File: config.mk
export PLATFORM = ihp-sg13g2
export DESIGN_NAME = jesd_rx_lmfc_align_monitor
export DESIGN_NICKNAME = d
export VERILOG_FILES = /design/src/rtl/jesd_rx_lmfc_align_monitor.sv
export SDC_FILE = /design/constraint.sdc
export NUM_CORES = 1
export LEC_CHECK = 0
export ABC_AREA = 1
export BUFFER_PORTS_ARGS = -buffer_cell sg13g2_buf_2
export CAP_MARGIN = 5
export CORE_MARGIN = 25
export CORE_UTILIZATION = 59
export DETAILED_ROUTE_END_ITERATION = 8
export PLACE_DENSITY = 0.86
export SYNTH_ARGS = -nofsm -noshare
export SYNTH_HDL_FRONTEND = slang
export SYNTH_SLANG_ARGS = --single-unit
File: constraint.sdc
create_clock -name clk -period 2.7 [get_ports clk]
set_input_delay 0.54 -clock clk [delete_from_list [all_inputs] [get_ports clk]]
set_output_delay 0.54 -clock clk [all_outputs]
set_load 0.05 [all_outputs]
File: src/rtl/jesd_rx_lmfc_align_monitor.sv
// jesd_rx_lmfc_align_monitor
// Receive-side multiframe alignment monitor for one JESD204B lane. Tracks the
// octet index within the local multiframe (restarted by the local LMFC pulse),
// locks the lane's /A/ (K28.3) phase after N_CONFIRM consistent sightings,
// polices /A/ and /F/ (K28.7) placement once aligned, and issues an
// elastic-buffer release pulse on every LMFC boundary while aligned.
//
// Ports:
//   clk          device clock, one octet per cycle
//   rst_n        asynchronous active-low reset
//   i_K          frames per multiframe minus 1 (static while out of reset)
//   i_lmfc_clk   local LMFC pulse, marks octet 0 of each multiframe
//   i_cgs_done   code group sync achieved on this lane
//   i_valid      i_data / i_is_k valid this cycle
//   i_data       decoded octet
//   i_is_k       octet is a control character
//   o_aligned    lane multiframe phase locked
//   o_a_offset   locked octet index of /A/ within the local multiframe
//   o_align_err  one-cycle pulse per alignment violation
//   o_err_cnt    consecutive-violation count (saturating)
//   o_release    one-cycle elastic-buffer release pulse
module jesd_rx_lmfc_align_monitor #(
    parameter int unsigned N_CONFIRM  = 4,
    parameter int unsigned ERR_THRESH = 3
) (
    input  logic       clk,
    input  logic       rst_n,
    input  logic [4:0] i_K,
    input  logic       i_lmfc_clk,
    input  logic       i_cgs_done,
    input  logic       i_valid,
    input  logic [7:0] i_data,
    input  logic       i_is_k,
    output logic       o_aligned,
    output logic [5:0] o_a_offset,
    output logic       o_align_err,
    output logic [3:0] o_err_cnt,
    output logic       o_release
);

    localparam int unsigned IDX_W = 6;
    localparam int unsigned CNT_W = 4;
    localparam logic [7:0] K28_3 = 8'h7C;
    localparam logic [7:0] K28_7 = 8'hFC;
    localparam logic [CNT_W-1:0] CNT_MAX = '1;

    typedef enum logic [1:0] {
        IDLE    = 2'd0,
        WAIT_A  = 2'd1,
        CONFIRM = 2'd2,
        ALIGNED = 2'd3
    } state_t;

    state_t           state_q, state_d;
    logic [IDX_W-1:0] idx_q, idx_d, cur_idx, wrap_idx;
    logic             lmfc_seen_q;
    logic [CNT_W-1:0] confirm_q, confirm_d, confirm_inc;
    logic [IDX_W-1:0] offset_d;
    logic [CNT_W-1:0] err_cnt_d, err_inc;
    logic             align_err_d;
    logic             aligned_d;
    logic             release_d;
    logic             is_a, is_f;
    logic             a_good, f_good;

    // Octet index: restart on LMFC, otherwise free-run and wrap at 2K+1
    always_comb begin
        cur_idx  = i_lmfc_clk ? '0 : idx_q;
        wrap_idx = {i_K, 1'b1};
        idx_d    = (cur_idx == wrap_idx) ? '0 : IDX_W'(cur_idx + IDX_W'(1));
    end

    // Control character decode
    always_comb begin
        is_a   = i_valid && i_is_k && (i_data == K28_3);
        is_f   = i_valid && i_is_k && (i_data == K28_7);
        a_good = (cur_idx == o_a_offset);
        // /F/ closes a frame, so only its parity relative to /A/ is checked
        f_good = (cur_idx[0] == o_a_offset[0]);
    end

    // Saturating increments
    always_comb begin
        err_inc     = (o_err_cnt == CNT_MAX) ? CNT_MAX : CNT_W'(o_err_cnt + CNT_W'(1));
        confirm_inc = (confirm_q == CNT_MAX) ? CNT_MAX : CNT_W'(confirm_q + CNT_W'(1));
    end

    // Next-state and output decode
    always_comb begin
        state_d     = state_q;
        offset_d    = o_a_offset;
        confirm_d   = confirm_q;
        err_cnt_d   = o_err_cnt;
        align_err_d = 1'b0;

        if ((state_q != IDLE) && !i_cgs_done) begin
            // Losing code group sync overrides any character event
            state_d   = IDLE;
            confirm_d = '0;
            err_cnt_d = '0;
        end else begin
            case (state_q)
                IDLE: begin
                    confirm_d = '0;
                    err_cnt_d = '0;
                    if (i_cgs_done && lmfc_seen_q) begin
                        state_d = WAIT_A;
                    end
                end
                WAIT_A: begin
                    if (is_a) begin
                        offset_d  = cur_idx;
                        confirm_d = CNT_W'(1);
                        state_d   = (N_CONFIRM == 1) ? ALIGNED : CONFIRM;
                    end
                end
                CONFIRM: begin
                    if (is_a) begin
                        if (a_good) begin
                            confirm_d = confirm_inc;
                            if (confirm_inc == CNT_W'(N_CONFIRM)) begin
                                state_d = ALIGNED;
                            end
                        end else begin
                            // Mismatching /A/ is discarded, not taken as a new candidate
                            align_err_d = 1'b1;
                            confirm_d   = '0;
                            state_d     = WAIT_A;
                        end
                    end
                end
                ALIGNED: begin
                    if ((is_a && !a_good) || (is_f && !f_good)) begin
                        align_err_d = 1'b1;
                        if (err_inc >= CNT_W'(ERR_THRESH)) begin
                            err_cnt_d = '0;
                            confirm_d = '0;
                            state_d   = WAIT_A;
                        end else begin
                            err_cnt_d = err_inc;
                        end
                    end else if (is_a) begin
                        err_cnt_d = '0;
                    end
                end
                default: begin
                    state_d = IDLE;
                end
            endcase
        end

        aligned_d = (state_d == ALIGNED);
        // Uses the current state so no release fires on the entry cycle
        release_d = i_lmfc_clk && (state_q == ALIGNED);
    end

    // State and registered outputs
    always_ff @(posedge clk or negedge rst_n) begin
        if (!rst_n) begin
            state_q     <= IDLE;
            idx_q       <= '0;
            lmfc_seen_q <= 1'b0;
            confirm_q   <= '0;
            o_aligned   <= 1'b0;
            o_a_offset  <= '0;
            o_align_err <= 1'b0;
            o_err_cnt   <= '0;
            o_release   <= 1'b0;
        end else begin
            state_q     <= state_d;
            idx_q       <= idx_d;
            lmfc_seen_q <= lmfc_seen_q | i_lmfc_clk;
            confirm_q   <= confirm_d;
            o_aligned   <= aligned_d;
            o_a_offset  <= offset_d;
            o_align_err <= align_err_d;
            o_err_cnt   <= err_cnt_d;
            o_release   <= release_d;
        end
    end

endmodule

Word-level counts from Yosys, hierarchy flattened
Cells that the tools add are included.
{"block": "word_totals", "regBits": 26, "in_bits": 19, "out_inout_bits": 13, "elab_cells": 80}
{"block": "op_classes", "addsub": 3, "order_cmp": 1, "n_eq_ne": 17, "muxes": 30, "bitwise": 2, "reduce_logical": 18}
{"cell": "$mux 4", "n": 12}
{"cell": "$mux 2", "n": 8}
{"cell": "$pmux 4 s4", "n": 1}
{"cell": "$eq 6x6->1", "n": 2}
{"cell": "$mux 6", "n": 2}
{"cell": "$ne 3x3->1 const B", "n": 4}
{"cell": "$add 4x1->4 const B", "n": 2}
{"cell": "$eq 4x4->1 const B", "n": 2}
{"cell": "$eq 8x7->1 const B", "n": 1}
{"cell": "$eq 8x8->1 const B", "n": 1}
{"cell": "$logic_and 1x1->1", "n": 8}
{"cell": "$pmux 2 s4", "n": 1}
{"cell": "$pmux 4 s2", "n": 1}
{"cell": "$add 6x1->6 const B", "n": 1}
{"cell": "$eq 2x2->1 const B", "n": 3}
{"cell": "$eq 4x3->1 const B", "n": 1}
{"cell": "$ge 4x2->1 const B", "n": 1}
{"cell": "$mux 1", "n": 4}
{"cell": "$ne 4x4->1 const B", "n": 1}
{"cell": "$reduce_and 4->1", "n": 1}
{"cell": "$logic_not 1->1", "n": 3}
{"cell": "$reduce_and 3->1", "n": 1}
{"cell": "$reduce_bool 3->1", "n": 1}
{"cell": "$eq 2x1->1 const B", "n": 1}
{"cell": "8 further kinds", "n": 8}

Depth between registers and ports, before layout
Gate-level depths: netlist of the first run.
{"block": "logic_depth", "word_depth": 9, "depth_mapped": 16, "ltp_nobuf": 15}

Worst setup path after synthesis of the first run
Ideal clock, no wire load.
{"block": "synth_path", "kind": "input -> register", "startpoint": "input i_lmfc_clk", "endpoint": "register confirm_q[1]", "setup_ns": 0.119, "arrival_ns": 1.335, "required_time_ns": 2.581, "path_slack_ns": 1.246, "cell_stages": 15, "path_buffers": 1, "path_cell_list": "inv_4 > buf_16 > nand2_2 > xnor2_1 > nand2_1 > nor2_2 > nand2_2 > nand2_2 > nand2_2 > nand2_2 > nand2_2 > nand2_2 > nand2_2 > nand2_1 > nand2_1"}
{"block": "synth_via", "elab_chain_len": 7, "elab_cells_between_ends": 14, "classes_between": "3 x eq/ne; 5 x mux; 6 x reduce/logical"}
{"item": "start, declared", "line_no": "29", "rtl": "input logic i_lmfc_clk,"}
{"item": "$mux 6 (*)", "line_no": "68", "rtl": "cur_idx = i_lmfc_clk ? '0 : idx_q;"}
{"item": "$eq 6x6->1 / $eq 1x1->1 (equally long branches)", "line_no": "77, 79"}
{"item": "$logic_not 1->1", "line_no": "133", "rtl": "if ((is_a && !a_good) || (is_f && !f_good)) begin"}
{"item": "$logic_and 1x1->1", "line_no": "133"}
{"item": "$logic_or 1x1->1", "line_no": "133"}
{"item": "$ne 3x3->1 (no source line)"}
{"item": "$reduce_and 4->1 (no source line)"}
{"item": "end signal, assigned", "line_no": "173", "rtl": "confirm_q <= confirm_d;"}
{"item": "end, declared", "line_no": "57", "rtl": "logic [CNT_W-1:0] confirm_q, confirm_d, confirm_inc;"}
Mark *: on every way between the ends. The rest lies on a longest branch, timed or not. The select of a mux whose other input is x is not followed.
A chain may end at the register's enable or synchronous reset.

Final worst setup path of the first run
{"block": "layout_path", "startpoint": "input i_lmfc_clk", "endpoint": "register confirm_q[3]"}
Same word-level chain as after synthesis.

==> run metrics, run 1 <==
Post-Syn Area=2590 um2; # Post-CTS Setup Buffers=0; PnR worst setup slack=1.00 ns; Ports=32; DRT iter0 DRCs=52; Via Count=1,271; top cell type's share of synthesized area=0.454; period utilization=0.628; Sw Share=0.173; most common cell after layout, fill and taps aside=nand2_1; placed inst area=between 2000 and 3000 um2; Routed Wire Length=4.97 mm; power share of the clock group=0.159; clk sinks=24; Synth Register Bits=24; Initial Util=0.613; grt ovf=0; CP endpoint kind=flip-flop; largest area contributor in the netlist=dfrbpq_1; arrival time of the worst setup path=1.78 ns; PortBufs=29; Hold Buf Count CTS=0; CP Launch Type=primary input; Post-DRT Antenna Nets=0; clk root buf=buf_2; # nets final=240; DR DRC count=0; clock-pin transition on the worst setup and hold timing paths=0.07 ns; Vias/cell=around 5.8; DRT Pass-1 Iters=4; Final Skew=0.00539 ns; WL per Instance=22.7 um; sequential area share after synthesis=0.454; hold wc startpoint=lmfc_seen_q$_DFF_PN0_; Worst-Skew Late Latency=between 0.15 and 0.2 ns; RSZ-0062 raised after global routing=false; die width=116 um; # Max-Cap Violations=0; CTS tree=built; fin cells=219; vias in the first global route=approximately 1,300; Worst Reg2Reg Path Length in Cells=6; worst hold path stage count=1; Num CTS Buffers=5; Crit Reg-Reg Startpoint=state_q[1]$_DFF_PN0_; Slew Viols, Final=0; share of cells above drive strength 1=0.237; initial antenna violation count=0; Die Ht=116 um; Hold EP=lmfc_seen_q$_DFF_PN0_; # placed instances=roughly 210; DIE AREA=13,500 um2; CP max FO=8; Syn-to-layout area delta=10.9%; post-CTS sizing=0; Pleak=93.6 nW; core area=4230 um2; fin area=2870 um2; Reg2Reg Setup Slack=1.46 ns; final setup fails=0; Slew headroom=0.908; gr usage total=0.0527; HP Class=reg2reg; Layout fillers=232; crit path time final=1.70 ns; GPL Wtd Cong=0.570; P_sw=0.114 mW; Sum Neg Setup Slack=0 ns; largest net degree at the start of global routing=9; RR Endpoint=o_a_offset[5]$_DFFE_PN0P_; Synth Flop Type=dfrbpq_1; clk buf depth=2; power per cell area=230 nW/um2; sequential group share of total power=0.746; f_max=590 MHz; post-DP HPWL=4.22 mm; Comb pwr share=0.096; Place WS=a little over 0.8 ns; first-pass GRT wire length=between 8 and 9 mm; tapcell count=0; outcome=complete, no violations; cell-internal power=0.547 mW; Final Power=0.661 mW; Antenna diodes=0; Mapped Cells=183; max-fanout violation count=0; syn avg cell area=around 14 um2; Worst-Margin Slew=0.231 ns; commonest non-fill, non-tap cells in the layout=38 x nand2_1, 34 x buf_2, 24 x dfrbpq_1; peak supply drop=between 2000 and 3000 uV; Crit Path Class=in2reg; Worst EP required=2.78 ns; Synth area leaders=dfrbpq_1 45%, nand2_1 11%, nand2_2 5.9%; synth warn=1; Row Count=17; Final Hold Fails=0; H-tree level count=2; post-synth cell types=25
==> critical path, stage by stage <==
cell and delay [ns]:
buf_2 0.07, inv_4 0.03, buf_1 0.19, nand2_2 0.16, xnor2_1 0.14, nor2_1 0.09
nand2_2 0.10, nand2_2 0.06, nand2_2 0.05, nand2_2 0.03, nand2_2 0.07, nand2_2 0.08
nand2_2 0.07, nand2_1 0.04, nand2_1 0.05
==> registers in the layout, indices dropped and copies added, names as in the netlist <==
register and cells:
o_release 1, state_q 2, o_err_cnt 2, lmfc_seen_q 1
idx_q 6, o_align_err 1, o_a_offset 6, confirm_q 4
o_aligned 1
==> worst max-delay path by stage <==
stage	start	endpoint	slack [ns]	depth (start not counted)
3_5_place_dp	i_lmfc_clk	confirm_q[2]$_DFFE_PN0P_	0.82	15
3_3_place_gp	i_lmfc_clk	confirm_q[2]$_DFFE_PN0P_	0.88	16
2_1_floorplan	i_lmfc_clk	confirm_q[1]$_DFFE_PN0P_	1.25	15
5_1_grt	i_lmfc_clk	confirm_q[3]$_DFFE_PN0P_	0.91	15
4_1_cts	i_lmfc_clk	confirm_q[3]$_DFFE_PN0P_	1.01	15
6_report	i_lmfc_clk	confirm_q[3]$_DFFE_PN0P_	1.00	15
==> area by class of cell <==
class                      instances  area [um2]  share of cell area
clock buffer                       5        45.4              0.0158
inverter                          21         122              0.0423
multi-input combinational        133        1220               0.423
sequential                        24        1180               0.409
tie                                2        14.5             0.00505
timing repair buffer              34         299               0.104
==> metal layers <==
layer   global-route usage  up-vias  wire length [um]
Metal5                   0        -                 0
Metal3              0.0840       38              2210
Metal1                   -      672                 -
Metal4                   0        0               163
Metal2               0.132      561              2600
==> metrics by stage <==
| stage | hold slack, ns | util |
|---|---|---|
| after detailed placement | 0.303 | 0.669 |
| after global placement | 0.300 | 0.669 |
| after global routing | 0.331 | 0.680 |
| after floorplan | 0.263 | - |
| final | 0.316 | 0.680 |
| after CTS | 0.322 | 0.680 |
==> Yosys cell counts, types with 3 or more instances <==
cell type	n
nand2_1	38
dfrbpq_1	24
inv_1	19
nor2_1	15
nand2_2	14
nand3_1	11
o21ai_1	11
a21oi_1	9
nor3_1	7
xnor2_1	5
nand4_1	4
nor2b_1	4
xor2_1	4
nand2b_1	3
==> logic make-up after synthesis <==
group                  synth area share
flip-flops                        0.454
buffers and inverters            0.0736
AO/OA/AOI/OAI                    0.0799
other                           0.00280
AND/OR/NAND/NOR                   0.339
XOR/XNOR                         0.0505
==> power groups by stage <==
stage	Sequential, mW	Clock, mW	Combinational (mW)
3_3_place_gp	0.501	0	0.0587
6_report	0.493	0.105	0.0631
2_1_floorplan	0.501	0	0.0410
5_1_grt	0.493	0.119	0.0704
3_5_place_dp	0.502	0	0.0626
4_1_cts	0.493	0.106	0.0627
(Power assumes the default switching activity.)
==> run 2, diff against run 1 <==
--- a/config.mk
+++ b/config.mk
@@ -9,9 +9,9 @@
 export BUFFER_PORTS_ARGS = -buffer_cell sg13g2_buf_2
 export CAP_MARGIN = 5
 export CORE_MARGIN = 25
-export CORE_UTILIZATION = 59
+export CORE_UTILIZATION = 49
 export DETAILED_ROUTE_END_ITERATION = 8
-export PLACE_DENSITY = 0.86
+export PLACE_DENSITY = 0.76
 export SYNTH_ARGS = -nofsm -noshare
 export SYNTH_HDL_FRONTEND = slang
 export SYNTH_SLANG_ARGS = --single-unit
==> constraint.sdc (replaced) <==
create_clock -name clk -period 1.4 [get_ports clk]
set_input_delay 0.28 -clock clk [delete_from_list [all_inputs] [get_ports clk]]
set_output_delay 0.28 -clock clk [all_outputs]
set_load 0.05 [all_outputs]
==> run 2 against run 1 <==
- sequential power is 94% higher
- worst setup slack worse by 0.79 ns
- clock skew is 0.00088 ns lower
- routed wire length is 4.8% lower
- global-route usage is 0.76 points lower
- register-to-register slack worse by 1.2 ns
- sequential cell count stayed put
- critical path depth is 2 higher
- clock-buffer cell count stayed put
- first-iteration DRC count grew to 2.9 times the previous value
- sequential share of layout area is 1.0 points lower
- largest cell class unchanged
- largest power group unchanged
==> run metrics, run 2 (synthesis results as in run 1) <==
outcome=complete, no violations; Via Count=1,274 (+0.24%); Top Registers=idx_q: 6 flops, o_a_offset: 6 flops, confirm_q: 4 flops; Crit Path Class=in2reg; gr usage total=0.0451 (-0.00755); sequential group share of total power=0.710 (-0.036); post-CTS sizing=0 (unchanged); Pleak=136 nW (+45%); # nets final=244 (+1.7%); Worst EP required=1.48 ns (-1.30 ns); Ports=32 (unchanged); Critical path origin=i_lmfc_clk; clk root buf=buf_4; RSZ-0062 raised after global routing=false; peak supply drop=5030 uV (+100%); crit path time final=1.19 ns; vias in the first global route=1,294 (-0.99%); Sum Neg Setup Slack=0 ns (unchanged); clk buf depth=2 (unchanged); Final Util=0.601 (-0.0782); HP Class=in2async; commonest non-fill, non-tap cells in the layout=38 x nand2_1, 30 x buf_2, 24 x dfrbpq_1; # Max-Cap Violations=0 (unchanged); Vias/cell=5.71 (-1.6%); Worst-Skew Late Latency=0.19 ns (about the same); arrival time of the worst setup path=1.27 ns (-0.51 ns); clock-pin transition on the worst setup and hold timing paths=0.04 ns (-0.03 ns); DIE AREA=15,100 um2 (+11%); tapcell count=0 (unchanged); Slew Viols, Final=0 (unchanged); Initial Util=0.529 (-0.0842); Final Power=1.35 mW (+100%); core area=4900 um2 (+16%); max-fanout violation count=0 (unchanged); Layout fillers=270 (+16%); clk sinks=24 (unchanged); Routed Wire Length=4.73 mm (-4.8%); Final Skew=0.00451 ns (-0.000877 ns); Final Hold Fails=0 (unchanged); Slew headroom=0.908 (about the same); CP max FO=8 (unchanged); Sw Share=0.165 (-0.00715); most common cell after layout, fill and taps aside=nand2_1; Min Hold Slack=0.278 ns (-0.0381 ns); die width=123 um (+5.5%); Post-DRT Antenna Nets=0 (unchanged); power per cell area=457 nW/um2 (+99%); Die Ht=123 um (+5.5%); final setup fails=0 (unchanged); largest net degree at the start of global routing=9 (unchanged); GPL Wtd Cong=0.557 (-2.3%); Crit Reg-Reg Startpoint=o_a_offset[0]$_DFFE_PN0P_; cell-internal power=1.12 mW (+110%); DRT Pass-1 Iters=4 (unchanged); DR DRC count=0 (unchanged); power share of the clock group=0.199 (+0.040); f_max=841 MHz; post-DP HPWL=3.94 mm (-6.4%); P_sw=0.223 mW (+95%); Antenna diodes=0 (unchanged); period utilization=0.850; initial antenna violation count=0 (unchanged); CP endpoint kind=flip-flop; first-pass GRT wire length=7.79 mm (-4.5%); Row Count=18 (+1); share of cells above drive strength 1=0.242 (+0.00471); # Post-CTS Setup Buffers=0 (unchanged); PortBufs=29 (unchanged); CP Launch Type=primary input; Comb pwr share=0.091 (-0.005); Worst-Margin Slew=0.231 ns (-0.000146 ns); DRT iter0 DRCs=149 (+190%); CTS tree=built; grt ovf=0 (unchanged); Syn-to-layout area delta=13.8%; WL per Instance=21.2 um (-6.5%); Hold Buf Count CTS=0 (unchanged); Num CTS Buffers=5 (unchanged); H-tree level count=2 (unchanged)
-- run 2: changes by cell type in the layout (fill, tap and decap cells not counted) --
| cell | previous run | this run |
|---|---|---|
| buf_2 | 34 | 30 |
| buf_8 | 0 | 1 |
| buf_4 | 0 | 5 |
| buf_1 | 5 | 7 |
-- run 2: worst max-delay path: stages --
cell,delay (ns)
buf_2,0.06
inv_4,0.05
buf_8,0.08
nand2_2,0.04
nand2_1,0.05
nand2_1,0.04
nand2_1,0.07
nor2_2,0.07
nand2_2,0.08
nand2_2,0.06
nand2_2,0.05
nand2_2,0.03
nand2_2,0.07
nand2_2,0.07
nand2_2,0.07
nand2_1,0.05
nand2_1,0.05
-- run 2: cell type report --
type | instances | area, um2 | area share
tie | 2 | 14.5 | 0.00493
sequential | 24 | 1180 | 0.399
clock buffer | 5 | 72.6 | 0.0246
timing repair buffer | 38 | 347 | 0.118
multi-input combinational | 133 | 1220 | 0.413
inverter | 21 | 122 | 0.0413
-- run 2: path summary, 6_finish.rpt --
check	end	slack (ns)	cells after the start
max reg2reg	confirm_q[3]$_DFFE_PN0P_	0.24	13
max in group asynchronous	idx_q[2]$_DFF_PN0_	0.83	2
min reg2reg	lmfc_seen_q$_DFF_PN0_	0.30	1
min	idx_q[4]$_DFF_PN0_	0.28	1
max	confirm_q[3]$_DFFE_PN0P_	0.21	17
min in group clk	o_release$_DFF_PN0_	0.29	3
-- run 2: per-stage QoR --
stage	instances	area, um2	setup slack, ns
2_1_floorplan	184	2600	0.206
3_3_place_gp	218	2870	0.0776
3_5_place_dp	218	2870	0.0121
4_1_cts	223	2950	0.218
5_1_grt	223	2950	0.0935
6_report	223	2950	0.210
-- run 2: layer usage --
layer   wire length [um]  GRT usage  vias up
Metal1                 -          -      685
Metal2              2410      0.112      544
Metal3              2110     0.0721       45
Metal4               214    0.00119        0
Metal5                 0          0        -
-- run 2: power groups by stage --
stage          combinational, mW  sequential, mW  clock, mW
2_1_floorplan             0.0791           0.966          0
3_3_place_gp               0.117           0.967          0
3_5_place_dp               0.122           0.968          0
4_1_cts                    0.122           0.956      0.278
5_1_grt                    0.138           0.957      0.301
6_report                   0.123           0.956      0.268
